File: config.mk
export PLATFORM = asap7
export DESIGN_NAME = imem_fetch_ctrl
export DESIGN_NICKNAME = d
export VERILOG_FILES = /design/src/rtl/imem_fetch_ctrl.sv
export SDC_FILE = /design/constraint.sdc
export NUM_CORES = 1
export LEC_CHECK = 0
export BUFFER_PORTS_ARGS = -buffer_cell BUFx2_ASAP7_75t_R
export CAP_MARGIN = 20
export CORE_MARGIN = 2
export CORE_UTILIZATION = 59
export CORNER = WC
export CTS_BUF_LIST = BUFx4_ASAP7_75t_R
export DETAILED_ROUTE_END_ITERATION = 7
export GPL_TIMING_DRIVEN = 0
export PLACE_DENSITY = 0.94
export SLEW_MARGIN = 20
export SYNTH_ARGS = -nofsm -noshare
export SYNTH_HDL_FRONTEND = slang
export SYNTH_SLANG_ARGS = --single-unit
File: constraint.sdc
# times in ps, capacitances in fF
create_clock -name clk -period 860 [get_ports clk]
set_input_delay 43 -clock clk [delete_from_list [all_inputs] [get_ports clk]]
set_output_delay 43 -clock clk [all_outputs]
set_load 2 [all_outputs]
File: src/rtl/imem_fetch_ctrl.sv
// Fetch sequencer: four byte reads on a shared byte memory assembled into a little-endian word.
// Loader has priority in IDLE. Build option IMEM_ALIGN_CHECK_EN also rejects unaligned fetch addresses.
module imem_fetch_ctrl #(
  parameter int MEM_BYTES = 400,
  parameter int ADDR_W    = 32
) (
  input  logic              clk,
  input  logic              rst_n,
  input  logic              fetch_req,
  input  logic [ADDR_W-1:0] fetch_addr,
  output logic              fetch_ready,
  output logic              fetch_valid,
  output logic [31:0]       fetch_data,
  output logic              fetch_err,
  input  logic              load_req,
  input  logic [ADDR_W-1:0] load_addr,
  input  logic [7:0]        load_data,
  output logic              load_ack,
  output logic              mem_en,
  output logic              mem_we,
  output logic [ADDR_W-1:0] mem_addr,
  output logic [7:0]        mem_wdata,
  input  logic [7:0]        mem_rdata
);

  typedef enum logic [1:0] {IDLE, RD, LAST, RESP} state_t;

  localparam logic [ADDR_W:0] LIMIT = (ADDR_W+1)'(MEM_BYTES);

  state_t            state, state_nxt;
  logic [1:0]        cnt;
  logic [ADDR_W-1:0] base;
  logic [31:0]       asm_q;
  logic              err_q;
  logic              accept;
  logic              range_bad;
  logic              align_bad;
  logic              load_ok;
  logic [ADDR_W:0]   end_addr;

  // One extra bit so a request near the top of the address space cannot wrap into range.
  assign end_addr  = {1'b0, fetch_addr} + (ADDR_W+1)'(3);
  assign range_bad = (end_addr >= LIMIT);
  assign load_ok   = ({1'b0, load_addr} < LIMIT);

`ifdef IMEM_ALIGN_CHECK_EN
  assign align_bad = (fetch_addr[1:0] != 2'b00);
`else
  assign align_bad = 1'b0;
`endif

  always_comb begin
    state_nxt   = state;
    accept      = 1'b0;
    fetch_ready = 1'b0;
    fetch_valid = 1'b0;
    fetch_err   = 1'b0;
    fetch_data  = 32'h0;
    load_ack    = 1'b0;
    mem_en      = 1'b0;
    mem_we      = 1'b0;
    mem_addr    = '0;
    mem_wdata   = 8'h0;
    case (state)
      IDLE: begin
        if (load_req) begin
          load_ack = 1'b1;
          if (load_ok) begin
            mem_en    = 1'b1;
            mem_we    = 1'b1;
            mem_addr  = load_addr;
            mem_wdata = load_data;
          end
        end else begin
          fetch_ready = 1'b1;
          if (fetch_req) begin
            accept    = 1'b1;
            state_nxt = (range_bad || align_bad) ? RESP : RD;
          end
        end
      end
      RD: begin
        mem_en   = 1'b1;
        mem_addr = base + ADDR_W'(cnt);
        if (cnt == 2'd3) state_nxt = LAST;
      end
      LAST: state_nxt = RESP;
      RESP: begin
        fetch_valid = 1'b1;
        fetch_err   = err_q;
        fetch_data  = err_q ? 32'h0 : asm_q;
        state_nxt   = IDLE;
      end
      default: state_nxt = IDLE;
    endcase
  end

  always_ff @(posedge clk) begin
    if (!rst_n) begin
      state <= IDLE;
      cnt   <= 2'd0;
      base  <= '0;
      asm_q <= 32'h0;
      err_q <= 1'b0;
    end else begin
      state <= state_nxt;
      case (state)
        IDLE: begin
          if (accept) begin
            base  <= fetch_addr;
            err_q <= range_bad || align_bad;
            cnt   <= 2'd0;
          end
        end
        RD: begin
          cnt <= cnt + 2'd1;
          // Read data lags the issue by one cycle, so it lands in the previous lane.
          if (cnt != 2'd0) asm_q[{cnt - 2'd1, 3'b000} +: 8] <= mem_rdata;
        end
        LAST: asm_q[31:24] <= mem_rdata;
        default: ;
      endcase
    end
  end

endmodule
Yosys cells after proc, flatten, opt, wreduce, memory -nomap -nowiden
Index checks and enable logic that the tools add are counted.
- bits in registers: 69
- logic and storage cells: 64
- output and inout bits: 78
- input bits: 84
- add/subtract/negate cells: 5
- shifts and indexed selects: 2
- reductions and logical operators: 9
- equality and inequality tests: 9
- order comparisons: 2
- multiplexer cells: 31
- operator list (cell ; number):
    two-way mux 32 bit ; 5
    case mux 32 bit (2 select lines) ; 1
    adder 32 x 2 -> 33 bit (second input constant) ; 1
    >= comparator 33 x 9 -> 1 bit (second input constant) ; 1
    adder 32 x 2 -> 32 bit ; 1
    bitwise mux 32 bit ; 1
    less-than comparator 32 x 9 -> 1 bit (second input constant) ; 1
    variable shift 8 x 7 -> 32 bit (first input constant) ; 1
    variable part select 8 x 7 -> 32 bit ; 1
    two-way mux 8 bit ; 3
    case mux 8 bit (2 select lines) ; 1
    two-way mux 1 bit ; 12
    two-way mux 2 bit ; 5
    != test 2 bit (second input constant) ; 5
    case mux 2 bit (4 select lines) ; 1
    AND reduction 2 bit ; 4
    negation 5 -> 7 bit ; 1
    equality test 2 bit (second input constant) ; 3
    nonzero test 2 bit ; 3
    case mux 2 bit (2 select lines) ; 1
    AND reduction 3 bit ; 1
    adder 2 x 1 -> 2 bit (second input constant) ; 1
    equality test 2 x 1 -> 1 bit (second input constant) ; 1
    logical NOT 2 bit ; 1
    other kinds (2) ; 2

Longest topological paths before layout
Gate-level depths: netlist of the first run.
- depth after elaboration: 6
- gate-level depth with buffers: 9
- depth with buffers taken out: 7

Worst setup path before layout of the first run
No wires, ideal clock.
- path kind: flip-flop to output port
- from: reg cnt[1]
- to: out mem_addr[30]
- buffers on the path: 0
- stages on the path, launching flop included: 8
- data arrival time: 563.8 ps
- required time: 817.0 ps
- setup slack: 253.2 ps
- cells stage by stage: DFFHQNx1 OA22x2 OR5x1 OR4x1 OR3x1 OR5x1 XOR2x2 AND2x2
- longest elaborated chain between the ends: 2
- ends and longest elaborated chain (what ; line ; source):
    start: declaration ; 31 ; logic [1:0] cnt;
    start signal: assignment ; 116 ; cnt <= cnt + 2'd1;
    adder 32 x 2 -> 32 bit ; 84 ; mem_addr = base + ADDR_W'(cnt);
    case mux 32 bit (2 select lines) ; 64 ; case (state)
    end: declaration ; 21 ; output logic [ADDR_W-1:0] mem_addr,
No other way between the ends.

Worst setup path after layout of the first run
Ends and elaborated chain as after synthesis.

==> results_tabular.tex, run 1 <==
\begin{tabular}{lr}
\hline
Metric & Value \\
\hline
\multicolumn{2}{l}{\textbf{Status}} \\
\quad Outcome & complete, no violations \\
\multicolumn{2}{l}{\textbf{Synthesis}} \\
\quad Instance count of the mapped netlist & 577 \\
\quad Top cell type's share of synthesized area & 29.56\% \\
\quad Largest area contributor in the synthesized netlist & DFFHQNx1 \\
\quad Number of warnings reported in the yosys synthesis log & 1 \\
\quad Share of synthesized area occupied by flip-flops and latches & 29.56\% \\
\quad Post-synth cell types & 27 \\
\quad Top\_reg\_cell synth & DFFHQNx1 \\
\quad Top post-synthesis cells by count & BUFx2, NAND2x1, DFFHQNx1, OA211x2, NOR2x1 \\
\quad Main area contributors after synthesis & DFFHQNx1, OA211x2, BUFx2 \\
\quad Fraction of registers with async set or reset after synthesis & 0\% \\
\quad Average instance area after synthesis & 0.1180 um\^{}2 \\
\quad Post-synthesis instance area & 68.07 um\^{}2 \\
\quad Number of register bits inferred by synthesis & 69 \\
\quad Post-synthesis net count & 661 \\
\quad Most frequently used cell type in the post-synthesis netlist & BUFx2 \\
\multicolumn{2}{l}{\textbf{Floorplan}} \\
\quad Initial Utilization & 60.77\% \\
\quad Core region area & 112.0 um\^{}2 \\
\quad Count of pins on the block boundary & 162 \\
\quad Y dimension of the die & roughly 15 um \\
\quad Die area & $\sim$220 um\^{}2 \\
\quad Die boundary width & 14.74 um \\
\quad Standard-cell rows & 39 \\
\multicolumn{2}{l}{\textbf{Global routing}} \\
\quad Via count of the first global-routing pass & between 5000 and 6000 \\
\quad M4 global-route usage & $\sim$3.2\% \\
\quad M2 Resource Use GR & 18.42\% \\
\quad Aggregate global routing overflow & 0 \\
\quad Total global-route track usage & 9.411\% \\
\quad M3 track demand over resource & 20.23\% \\
\quad Layer with the highest usage & M3 \\
\quad Maximum number of pins on one net before global-route repair & 12 \\
\quad First-pass GRT wire length & approximately 2700 um \\
\multicolumn{2}{l}{\textbf{Worst setup path}} \\
\quad Signal arrival time at the worst endpoint & around 740 ps \\
\quad Worst r2r src & state[0] \\
\quad Sort of element at the end of the critical path & primary output \\
\quad Crit Path Max Fanout & 7 \\
\quad Data required time of the worst path & 817 ps \\
\quad Ordered cell list for the critical path & OA22x2 > OR5x1 > OR4x1 > OR3x1 > OR5x1 > XOR2x2 > AND2x2 > BUFx2 \\
\quad Count of buffer and inverter cells on the critical path & 1 \\
\quad Logic depth of the worst path, buffers included & 8 \\
\quad CP max-delay cell & DFFHQNx1 \\
\quad Classification of the worst setup path & reg2out \\
\quad Worst Reg-to-Reg Cells & 8 \\
\quad Max incr delay on CP & 115 ps \\
\quad Worst path most repeated cell & OR5x1 \\
\quad Flop-to-flop setup slack & approximately 350 ps \\
\quad Startpoint types & register \\
\quad Critical register-to-register path endpoint & asm\_q[15] \\
\quad Cell type group with the largest total delay on the critical path & simple AND/OR/NAND/NOR gates \\
\multicolumn{2}{l}{\textbf{Timing}} \\
\quad Worst-case setup margin in the final layout & between 70 and 80 ps \\
\quad Number of failing hold endpoints at the final stage & 0 \\
\quad Time the final worst path needs with I/O delays and setup & 781.2 ps \\
\quad Worst Skew & roughly 5.4 ps \\
\quad Setup Total Neg Slack & 0 ps \\
\quad Period utilization & 90.84\% \\
\quad Worst-case hold slack & 17.02 ps \\
\quad Upper clock frequency limit & 1280 MHz \\
\quad Slew margin rel. & 67.64\% \\
\quad Setup repair after global routing missed its margin & false \\
\quad Number of setup violations in the final report & 0 \\
\quad Final-report max-slew violation count & 0 \\
\quad Transition time at the pin with the least slew margin & 103.5 ps \\
\multicolumn{2}{l}{\textbf{Drt}} \\
\quad 1st-iter DRT viols & 215 \\
\quad Number of search-and-repair iterations in the first detailed-routing pass & 4 \\
\quad Via-to-Cell Ratio & 7.035 \\
\quad Detailed Route WL & about 1700 um \\
\quad Routed vias & 5825 \\
\quad Mean routed wirelength per cell & 2.100 um \\
\quad Drc violations & 0 \\
\quad Antenna viol nets, final & 0 \\
\multicolumn{2}{l}{\textbf{Placement}} \\
\quad HPWL Detailed & about 1500 um \\
\quad Placer Congestion & 0.5947 \\
\quad Total instance count after detailed placement & 813 \\
\quad PortBufs & 158 \\
\quad DP Area & between 80 and 90 um\^{}2 \\
\quad DP Worst Slack & $\sim$180 ps \\
\multicolumn{2}{l}{\textbf{Clock network}} \\
\quad CTS Root Buffer Type & BUFx4 \\
\quad Number of buffers created by CTS & 9 \\
\quad TritonCTS clock tree & done \\
\quad Deepest clock path buffer count & 2 \\
\quad CTS sink count & 69 \\
\quad Post-CTS Setup Inserts & 0 \\
\quad Clock latency of the later-clocked register in the worst-skew pair & 89 ps \\
\quad Post-CTS Hold Buffers & 0 \\
\quad Clk pin slew, worst setup/hold paths & 33 ps \\
\quad Number of gates given a new drive strength after cts & 0 \\
\quad H-tree depth & 3 \\
\multicolumn{2}{l}{\textbf{Hold path}} \\
\quad Path category of the worst min-delay check & in2reg \\
\quad Hold path startpoint & rst\_n \\
\quad Hold-critical path depth & 3 \\
\quad Endpoint, Worst Hold & state[0] \\
\multicolumn{2}{l}{\textbf{Finish}} \\
\quad Net count of the finished layout & 830 \\
\quad Cell area after layout & 83.30 um\^{}2 \\
\quad Non-filler instance count after layout & 828 \\
\quad Layout cell share with drive strength beyond 1 & between 50\% and 60\% \\
\quad Number of filler cells placed in the layout & 571 \\
\quad Area delta synth->final & 22.36\% \\
\quad Antenna diode instance count & 0 \\
\quad Final core utilization & 74.36\% \\
\multicolumn{2}{l}{\textbf{Pwr}} \\
\quad Power density cells & 2634 mW/mm\^{}2 \\
\quad Final Power & between 0.2 and 0.25 mW \\
\quad Largest voltage drop on the vdd net & 0.001619 V \\
\quad Leakage & roughly 1200 nW \\
\multicolumn{2}{l}{\textbf{Job}} \\
\quad Reported max-cap violation count & 0 \\
\hline
\end{tabular}
[cell type report]
cell class	count	area [um^2]	area share [%]
plain buffers	105	7.655	9.190
well taps	78	2.274	2.731
clock buffers	11	1.123	1.348
flip-flops and latches	69	20.12	24.16
clock inverters	4	0.3062	0.3676
inverters	15	0.6561	0.7877
multi-input cells	388	39.64	47.59
repair buffers	158	11.52	13.83
[state kept, by name, summed over array words and instances, names as in the netlist]
name	cells
err_q	1
base	32
cnt	2
asm_q	32
state	2
[where the power goes]
| part | total [mW] | switching, mW | internal (mW) |
|---|---|---|---|
| Sequential | 0.0998 | 0.0100 | 0.0896 |
| Clock | 0.0454 | 0.0259 | 0.0195 |
| Combinational | 0.0743 | 0.0344 | 0.0389 |
[layer usage]
| metal | vias up | routed length, um | part of all wire [%] |
|---|---|---|---|
| M1 | 2306 | - | - |
| M6 | 0 | 0 | 0 |
| M5 | 0 | 123 | 7.1 |
| M3 | 400 | 847 | 49 |
| M7 | - | 0 | 0 |
| M2 | 3011 | 576 | 33 |
| M4 | 108 | 192 | 11 |
[worst max-delay path by stage]
stage / startpoint / endpoint / slack [ps]
5_1_grt: cnt[1] / mem_addr[30] / 60
4_1_cts: cnt[1] / mem_addr[30] / 81
2_1_floorplan: cnt[1] / mem_addr[30] / 253
3_5_place_dp: cnt[1] / mem_addr[30] / 185
6_report: cnt[1] / mem_addr[30] / 79
3_3_place_gp: cnt[1] / mem_addr[30] / 192
[cell usage in the layout (no fill, tap or decap)]
master    count
INVx5         1
OA22x2        1
BUFx2       263
OR5x1         9
AND4x1       19
AND5x1        7
INVx3         2
NAND2x1      87
AO32x1        6
AND2x2       21
NAND3x1       1
BUFx4        11
NOR2x1       41
OR2x2        11
INVx2         1
DFFHQNx1     69
AND3x2        1
AO21x1        7
AO22x1        2
OAI21x1      12
XOR2x2       15
OR3x1        24
OA21x2        4
OA211x2      68
XNOR2x2       7
OR4x1        10
AND3x1       28
AOI21x1       3
AO221x1       1
AOI211x1      3
INVx1        15
[worst min-delay path, delay by kind of cell]
| family | cells | cell delay (ps) |
|---|---|---|
| AO/OA/AOI/OAI | 1 | 18 |
| buffers and inverters | 2 | 67 |
[kinds of logic after synthesis]
| family | after synthesis | synth area share [%] |
|---|---|---|
| xor+xnor | 22 | 5.183 |
| flops | 69 | 29.56 |
| simple gates | 259 | 34.72 |
| buf+inv | 120 | 12.21 |
| compound gates | 107 | 18.33 |
No activity file was read; power rests on OpenSTA's default activity.
==> run 2, diff against run 1 <==
--- a/config.mk
+++ b/config.mk
@@ -7,6 +7,7 @@
 export LEC_CHECK = 0
 export BUFFER_PORTS_ARGS = -buffer_cell BUFx2_ASAP7_75t_R
 export CAP_MARGIN = 20
+export CORE_ASPECT_RATIO = 1.25
 export CORE_MARGIN = 2
 export CORE_UTILIZATION = 59
 export CORNER = WC
==> results_tabular.tex, run 2 (synthesis gave the netlist of run 1 again) <==
\begin{tabular}{lr}
\hline
Metric & Value \\
\hline
\multicolumn{2}{l}{\textbf{Status}} \\
\quad Outcome & complete, no violations (unchanged) \\
\multicolumn{2}{l}{\textbf{Drt}} \\
\quad Detailed Route WL & 1751 um (was 1739 um) \\
\quad Wire length on M3 & 878 um (was 847 um) \\
\quad Routed vias & 5908 (was 5825) \\
\quad Via-to-Cell Ratio & 7.059 (was 7.035) \\
\quad Number of search-and-repair iterations in the first detailed-routing pass & 4 (unchanged) \\
\quad Antenna viol nets, final & 0 (unchanged) \\
\quad Drc violations & 0 (unchanged) \\
\quad Detailed-routed wire length on M4 & 188 um (was 192 um) \\
\quad M2 WL & 543 um (was 576 um) \\
\quad Top Layer Used & M5 (unchanged) \\
\quad 1st-iter DRT viols & 106 (was 215) \\
\quad Mean routed wirelength per cell & 2.092 um (was 2.100 um) \\
\multicolumn{2}{l}{\textbf{Clock network}} \\
\quad Number of buffers created by CTS & 9 (unchanged) \\
\quad CTS sink count & 69 (unchanged) \\
\quad Deepest clock path buffer count & 2 (unchanged) \\
\quad Clock latency of the later-clocked register in the worst-skew pair & 92 ps (was 89 ps) \\
\quad Post-CTS Setup Inserts & 0 (unchanged) \\
\quad Clk pin slew, worst setup/hold paths & 33 ps (about the same) \\
\quad Post-CTS Hold Buffers & 0 (unchanged) \\
\quad TritonCTS clock tree & done (unchanged) \\
\quad Number of gates given a new drive strength after cts & 0 (unchanged) \\
\quad CTS Root Buffer Type & BUFx4 (unchanged) \\
\quad H-tree depth & 3 (unchanged) \\
\multicolumn{2}{l}{\textbf{Worst setup path}} \\
\quad Critical register-to-register path endpoint & asm\_q[15] (unchanged) \\
\quad Classification of the worst setup path & reg2out (unchanged) \\
\quad Crit Path Max Fanout & 7 (unchanged) \\
\quad Startpoint types & register (unchanged) \\
\quad Flop-to-flop setup slack & 347 ps (was 349 ps) \\
\quad Worst Reg-to-Reg Cells & 8 (unchanged) \\
\quad Sort of element at the end of the critical path & primary output (unchanged) \\
\quad Data required time of the worst path & 817 ps (about the same) \\
\quad Signal arrival time at the worst endpoint & 741 ps (was 738 ps) \\
\quad Start point of the critical path & cnt[1] (unchanged) \\
\quad Worst r2r src & state[0] (unchanged) \\
\multicolumn{2}{l}{\textbf{Timing}} \\
\quad Period utilization & 91.15\% (was 90.84\%) \\
\quad Slew margin rel. & 64.84\% (was 67.64\%) \\
\quad Setup Total Neg Slack & 0 ps (unchanged) \\
\quad Worst-case hold slack & 14.45 ps (was 17.02 ps) \\
\quad Number of setup violations in the final report & 0 (unchanged) \\
\quad Upper clock frequency limit & 1276 MHz (was 1280 MHz) \\
\quad Number of failing hold endpoints at the final stage & 0 (unchanged) \\
\quad Setup repair after global routing missed its margin & false (unchanged) \\
\quad Worst Skew & 6.736 ps (was 5.383 ps) \\
\quad Worst-case setup margin in the final layout & 76.09 ps (was 78.80 ps) \\
\quad Final-report max-slew violation count & 0 (unchanged) \\
\quad Time the final worst path needs with I/O delays and setup & 783.9 ps (was 781.2 ps) \\
\quad Transition time at the pin with the least slew margin & 112.5 ps (was 103.5 ps) \\
\multicolumn{2}{l}{\textbf{Hold path}} \\
\quad Hold path startpoint & rst\_n (unchanged) \\
\quad Path category of the worst min-delay check & in2reg (unchanged) \\
\quad Hold-critical path depth & 3 (unchanged) \\
\quad Endpoint, Worst Hold & state[0] (unchanged) \\
\multicolumn{2}{l}{\textbf{Floorplan}} \\
\quad Initial Utilization & 61.69\% (was 60.77\%) \\
\quad Die area & 217.8 um\^{}2 (was 217.3 um\^{}2) \\
\quad Die boundary width & 13.61 um (was 14.74 um) \\
\quad Core region area & 110.3 um\^{}2 (was 112.0 um\^{}2) \\
\quad Standard-cell rows & 43 (was 39) \\
\quad Y dimension of the die & 16.01 um (was 14.74 um) \\
\quad Count of pins on the block boundary & 162 (unchanged) \\
\multicolumn{2}{l}{\textbf{Pwr}} \\
\quad Power density cells & 2631 mW/mm\^{}2 (was 2634 mW/mm\^{}2) \\
\quad Largest voltage drop on the vdd net & 0.001478 V (was 0.001619 V) \\
\quad Leakage & 1165 nW (was 1164 nW) \\
\multicolumn{2}{l}{\textbf{Finish}} \\
\quad Layout cell share with drive strength beyond 1 & 54.19\% (was 54.13\%) \\
\quad Biggest registers after layout & asm\_q x32, base x32 (unchanged) \\
\quad Antenna diode instance count & 0 (unchanged) \\
\quad Top library cells by usage in the layout, fill and taps aside & BUFx2, NAND2x1, DFFHQNx1 (unchanged) \\
\quad Number of filler cells placed in the layout & 580 (was 571) \\
\quad Area delta synth->final & 22.79\% (was 22.36\%) \\
\quad Most common library cell in the layout ignoring fill and taps & BUFx2 (unchanged) \\
\quad Net count of the finished layout & 830 (unchanged) \\
\multicolumn{2}{l}{\textbf{Global routing}} \\
\quad Total global-route track usage & 9.609\% (was 9.411\%) \\
\quad Aggregate global routing overflow & 0 (unchanged) \\
\quad Via count of the first global-routing pass & 5590 (was 5492) \\
\quad Maximum number of pins on one net before global-route repair & 13 (was 12) \\
\quad First-pass GRT wire length & 2729 um (was 2661 um) \\
\multicolumn{2}{l}{\textbf{Placement}} \\
\quad PortBufs & 158 (unchanged) \\
\quad Placer Congestion & 0.6057 (was 0.5947) \\
\quad DP Worst Slack & 187.2 ps (was 184.9 ps) \\
\quad HPWL Detailed & 1495 um (was 1473 um) \\
\multicolumn{2}{l}{\textbf{Job}} \\
\quad Reported max-cap violation count & 0 (unchanged) \\
\hline
\end{tabular}
[run 2: layer usage]
layer / vias up / track usage [%]
M7: - / 0
M6: 0 / 0
M2: 3034 / 18.12
M3: 448 / 20.37
M4: 119 / 3.059
M5: 0 / 4.995
M1: 2307 / -
[run 2: metrics by stage]
| stage | std cells | instance area [um^2] | util (%) | total power, mW |
|---|---|---|---|---|
| detailed placement | 821 | 82.10 | 74.41 | 0.1767 |
| global route | 837 | 83.59 | 75.75 | 0.2266 |
| CTS | 837 | 83.59 | 75.75 | 0.2199 |
| global placement | 821 | 82.10 | 74.41 | 0.1751 |
| finish | 837 | 83.59 | 75.75 | 0.2199 |
| floorplan | 577 | 68.07 | - | 0.1585 |
[run 2: worst max-delay path by stage]
stage	to	slack, ps	depth (start not counted)
global route	mem_addr[30]	58	8
floorplan	mem_addr[30]	253	7
detailed placement	mem_addr[30]	187	8
global placement	mem_addr[30]	187	8
finish	mem_addr[30]	76	8
CTS	mem_addr[30]	80	8
[run 2: area by class of cell]
cell class / count / area (um^2) / area share (%)
tap: 86 / 2.508 / 3.000
sequential: 69 / 20.12 / 24.07
multi-input combinational: 388 / 39.64 / 47.43
timing repair buffer: 158 / 11.52 / 13.78
inverter: 15 / 0.6561 / 0.7849
clock inverter: 6 / 0.4666 / 0.5582
clock buffer: 10 / 1.021 / 1.221
buffer: 105 / 7.655 / 9.158
[run 2: critical path: stages (launching register included)]
cell and delay [ps]:
DFFHQNx1 114, OA22x2 66, OR5x1 97, OR4x1 83
OR3x1 66, OR5x1 98, XOR2x2 61, AND2x2 30
BUFx2 32
[run 2: power by group]
part,total [mW],switching [mW],internal [mW]
registers,0.0997,0.0100,0.0895
clock network,0.0457,0.0270,0.0187
logic,0.0745,0.0346,0.0389
==> run 3, diff against run 2 <==
--- a/config.mk
+++ b/config.mk
@@ -9,12 +9,12 @@
 export CAP_MARGIN = 20
 export CORE_ASPECT_RATIO = 1.25
 export CORE_MARGIN = 2
-export CORE_UTILIZATION = 59
+export CORE_UTILIZATION = 54
 export CORNER = WC
 export CTS_BUF_LIST = BUFx4_ASAP7_75t_R
 export DETAILED_ROUTE_END_ITERATION = 7
 export GPL_TIMING_DRIVEN = 0
-export PLACE_DENSITY = 0.94
+export PLACE_DENSITY = 0.87
 export SLEW_MARGIN = 20
 export SYNTH_ARGS = -nofsm -noshare
 export SYNTH_HDL_FRONTEND = slang
==> constraint.sdc (replaced) <==
# times in ps, capacitances in fF
create_clock -name clk -period 780 [get_ports clk]
set_input_delay 39 -clock clk [delete_from_list [all_inputs] [get_ports clk]]
set_output_delay 39 -clock clk [all_outputs]
set_load 2 [all_outputs]
==> results_tabular.tex, run 3 (synthesis gave the netlist of run 1 again) <==
\begin{tabular}{lr}
\hline
Metric & Value \\
\hline
\multicolumn{2}{l}{\textbf{Finish}} \\
\quad Non-filler instance count after layout & 851 (was 837) \\
\quad Most common library cell in the layout ignoring fill and taps & BUFx2 (unchanged) \\
\quad Area of all sequential standard cells & 20.12 um\^{}2 (unchanged) \\
\quad Cell area after layout & 84.37 um\^{}2 (was 83.59 um\^{}2) \\
\quad Net count of the finished layout & 840 (was 830) \\
\quad Layout cell share with drive strength beyond 1 & 54.80\% (was 54.19\%) \\
\quad Multi-input logic area & 39.64 um\^{}2 (unchanged) \\
\quad Biggest registers after layout & asm\_q x32, base x32 (unchanged) \\
\quad Final core utilization & 69.51\% (was 75.75\%) \\
\quad Area delta synth->final & 23.95\% (was 22.79\%) \\
\quad Top library cells by usage in the layout, fill and taps aside & BUFx2, NAND2x1, DFFHQNx1 (unchanged) \\
\quad Number of filler cells placed in the layout & 697 (was 580) \\
\quad Antenna diode instance count & 0 (unchanged) \\
\multicolumn{2}{l}{\textbf{Clock network}} \\
\quad Number of buffers created by CTS & 9 (unchanged) \\
\quad Deepest clock path buffer count & 2 (unchanged) \\
\quad Clock latency of the later-clocked register in the worst-skew pair & 92 ps (about the same) \\
\quad TritonCTS clock tree & done (unchanged) \\
\quad Clk pin slew, worst setup/hold paths & 33 ps (about the same) \\
\quad CTS sink count & 69 (unchanged) \\
\quad CTS Root Buffer Type & BUFx4 (unchanged) \\
\quad H-tree depth & 3 (unchanged) \\
\multicolumn{2}{l}{\textbf{Worst setup path}} \\
\quad Signal arrival time at the worst endpoint & 722 ps (was 741 ps) \\
\quad Classification of the worst setup path & reg2out (unchanged) \\
\quad Data required time of the worst path & 741 ps (was 817 ps) \\
\quad Crit Path Max Fanout & 5 (was 7) \\
\quad Worst path most repeated cell & OR5x1 (unchanged) \\
\quad CP max-delay cell & DFFHQNx1 (unchanged) \\
\quad Ordered cell list for the critical path & OA22x2 > OR5x1 > OR4x1 > OR3x1 > OR5x1 > XOR2x2 > AND2x2 > BUFx2 (unchanged) \\
\quad Cell type group with the largest total delay on the critical path & simple AND/OR/NAND/NOR gates (unchanged) \\
\quad Startpoint types & register (unchanged) \\
\quad Count of buffer and inverter cells on the critical path & 1 (unchanged) \\
\quad Max incr delay on CP & 102 ps (was 114 ps) \\
\quad Sort of element at the end of the critical path & primary output (unchanged) \\
\multicolumn{2}{l}{\textbf{Timing}} \\
\quad Final-report max-slew violation count & 0 (unchanged) \\
\quad Upper clock frequency limit & 1314 MHz \\
\quad Worst-case setup margin in the final layout & 19.25 ps (was 76.09 ps) \\
\quad Time the final worst path needs with I/O delays and setup & 760.8 ps \\
\quad Number of failing hold endpoints at the final stage & 0 (unchanged) \\
\quad Slew margin rel. & 66.81\% (was 64.84\%) \\
\quad Setup Total Neg Slack & 0 ps (unchanged) \\
\quad Period utilization & between 90\% and 100\% \\
\quad Worst Skew & 6.434 ps (was 6.736 ps) \\
\quad Transition time at the pin with the least slew margin & 106.2 ps (was 112.5 ps) \\
\quad Worst-case hold slack & 11.20 ps (was 14.45 ps) \\
\quad Setup repair after global routing missed its margin & false (unchanged) \\
\quad Number of setup violations in the final report & 0 (unchanged) \\
\multicolumn{2}{l}{\textbf{Global routing}} \\
\quad Total global-route track usage & 9.203\% (was 9.609\%) \\
\quad Aggregate global routing overflow & 0 (unchanged) \\
\quad Via count of the first global-routing pass & 5514 (was 5590) \\
\quad First-pass GRT wire length & 2799 um (was 2729 um) \\
\quad Maximum number of pins on one net before global-route repair & 13 (unchanged) \\
\multicolumn{2}{l}{\textbf{Status}} \\
\quad Outcome & complete, no violations (unchanged) \\
\multicolumn{2}{l}{\textbf{Drt}} \\
\quad Drc violations & 0 (unchanged) \\
\quad Wire length on M3 & 931 um (was 878 um) \\
\quad 1st-iter DRT viols & 117 (was 106) \\
\quad Number of search-and-repair iterations in the first detailed-routing pass & 4 (unchanged) \\
\quad Mean routed wirelength per cell & 2.120 um (was 2.092 um) \\
\quad Via-to-Cell Ratio & 7.004 (was 7.059) \\
\quad M2 WL & 546 um (was 543 um) \\
\quad Antenna viol nets, final & 0 (unchanged) \\
\quad Detailed-routed wire length on M4 & 199 um (was 188 um) \\
\quad Detailed Route WL & 1804 um (was 1751 um) \\
\quad Routed vias & 5960 (was 5908) \\
\multicolumn{2}{l}{\textbf{Floorplan}} \\
\quad Initial Utilization & 56.08\% (was 61.69\%) \\
\quad Count of pins on the block boundary & 162 (unchanged) \\
\quad Standard-cell rows & 45 (was 43) \\
\quad Core region area & 121.4 um\^{}2 (was 110.3 um\^{}2) \\
\quad Die boundary width & 14.04 um (was 13.61 um) \\
\quad Y dimension of the die & 16.55 um (was 16.01 um) \\
\quad Die area & 232.4 um\^{}2 (was 217.8 um\^{}2) \\
\multicolumn{2}{l}{\textbf{Hold path}} \\
\quad Path category of the worst min-delay check & in2reg (unchanged) \\
\multicolumn{2}{l}{\textbf{Placement}} \\
\quad DP Worst Slack & 104.8 ps (was 187.2 ps) \\
\quad DP Area & 82.22 um\^{}2 (was 82.10 um\^{}2) \\
\quad PortBufs & 158 (unchanged) \\
\quad HPWL Detailed & 1518 um (was 1495 um) \\
\quad Total instance count after detailed placement & 825 (was 821) \\
\quad Placer Congestion & 0.5505 (was 0.6057) \\
\multicolumn{2}{l}{\textbf{Pwr}} \\
\quad Largest voltage drop on the vdd net & 0.001354 V (was 0.001478 V) \\
\quad Leakage & 1176 nW (was 1165 nW) \\
\quad Power density cells & 2886 mW/mm\^{}2 (was 2631 mW/mm\^{}2) \\
\quad Final Power & 0.2435 mW (was 0.2199 mW) \\
\multicolumn{2}{l}{\textbf{Job}} \\
\quad Reported max-cap violation count & 0 (unchanged) \\
\hline
\end{tabular}
[run 3: changes by cell type in the layout (fill, tap and decap cells not counted), sizes merged]
cell,previous run,this run
BUF,273,282
INV,21,22
[run 3: worst paths after layout]
check / depth (start not counted) / start / end / slack (ps)
setup / recovery: 8 / base[1] / mem_addr[30] / 19
hold / removal: 3 / rst_n / state[0] / 11
setup reg to reg: 8 / state[0] / asm_q[15] / 266
hold reg to reg: 2 / state[0] / state[0] / 129
[run 3: where the power goes]
part	switching [mW]	internal, mW	total [mW]	leakage (nW)
registers	0.0104	0.0987	0.109	182
logic	0.0393	0.0446	0.0849	972
clock network	0.0303	0.0190	0.0493	22.3
[run 3: final cells by class]
| cell class | instances | share of cell area (%) |
|---|---|---|
| timing repair buffer | 168 | 14.52 |
| tap | 90 | 3.110 |
| sequential | 69 | 23.85 |
| clock buffer | 9 | 1.089 |
| clock inverter | 7 | 0.6048 |
| multi-input combinational | 388 | 46.98 |
| buffer | 105 | 9.072 |
| inverter | 15 | 0.7776 |
[run 3: per-layer routing]
metal / vias to the layer above / GRT usage (%)
M3: 416 / 19.54
M1: 2327 / -
M4: 127 / 3.265
M7: - / 0
M5: 4 / 4.316
M6: 4 / 0
M2: 3082 / 17.42
[run 3: repair_timing]
action | 4_1_cts | 5_1_grt
resized for setup | 0 | 0
gates cloned | 0 | 0
setup endpoints to repair | 1 | 3
hold buffers | 0 | 0
setup buffers | 2 | 8
[run 3: worst register-to-register path, stage delays in order, from the launching register on]
cell and delay (ps):
DFFHQNx1 114, INVx1 67, NAND2x1 65, OR3x1 43, BUFx2 55, BUFx2 66
NAND2x1 20, OA211x2 54, BUFx2 30
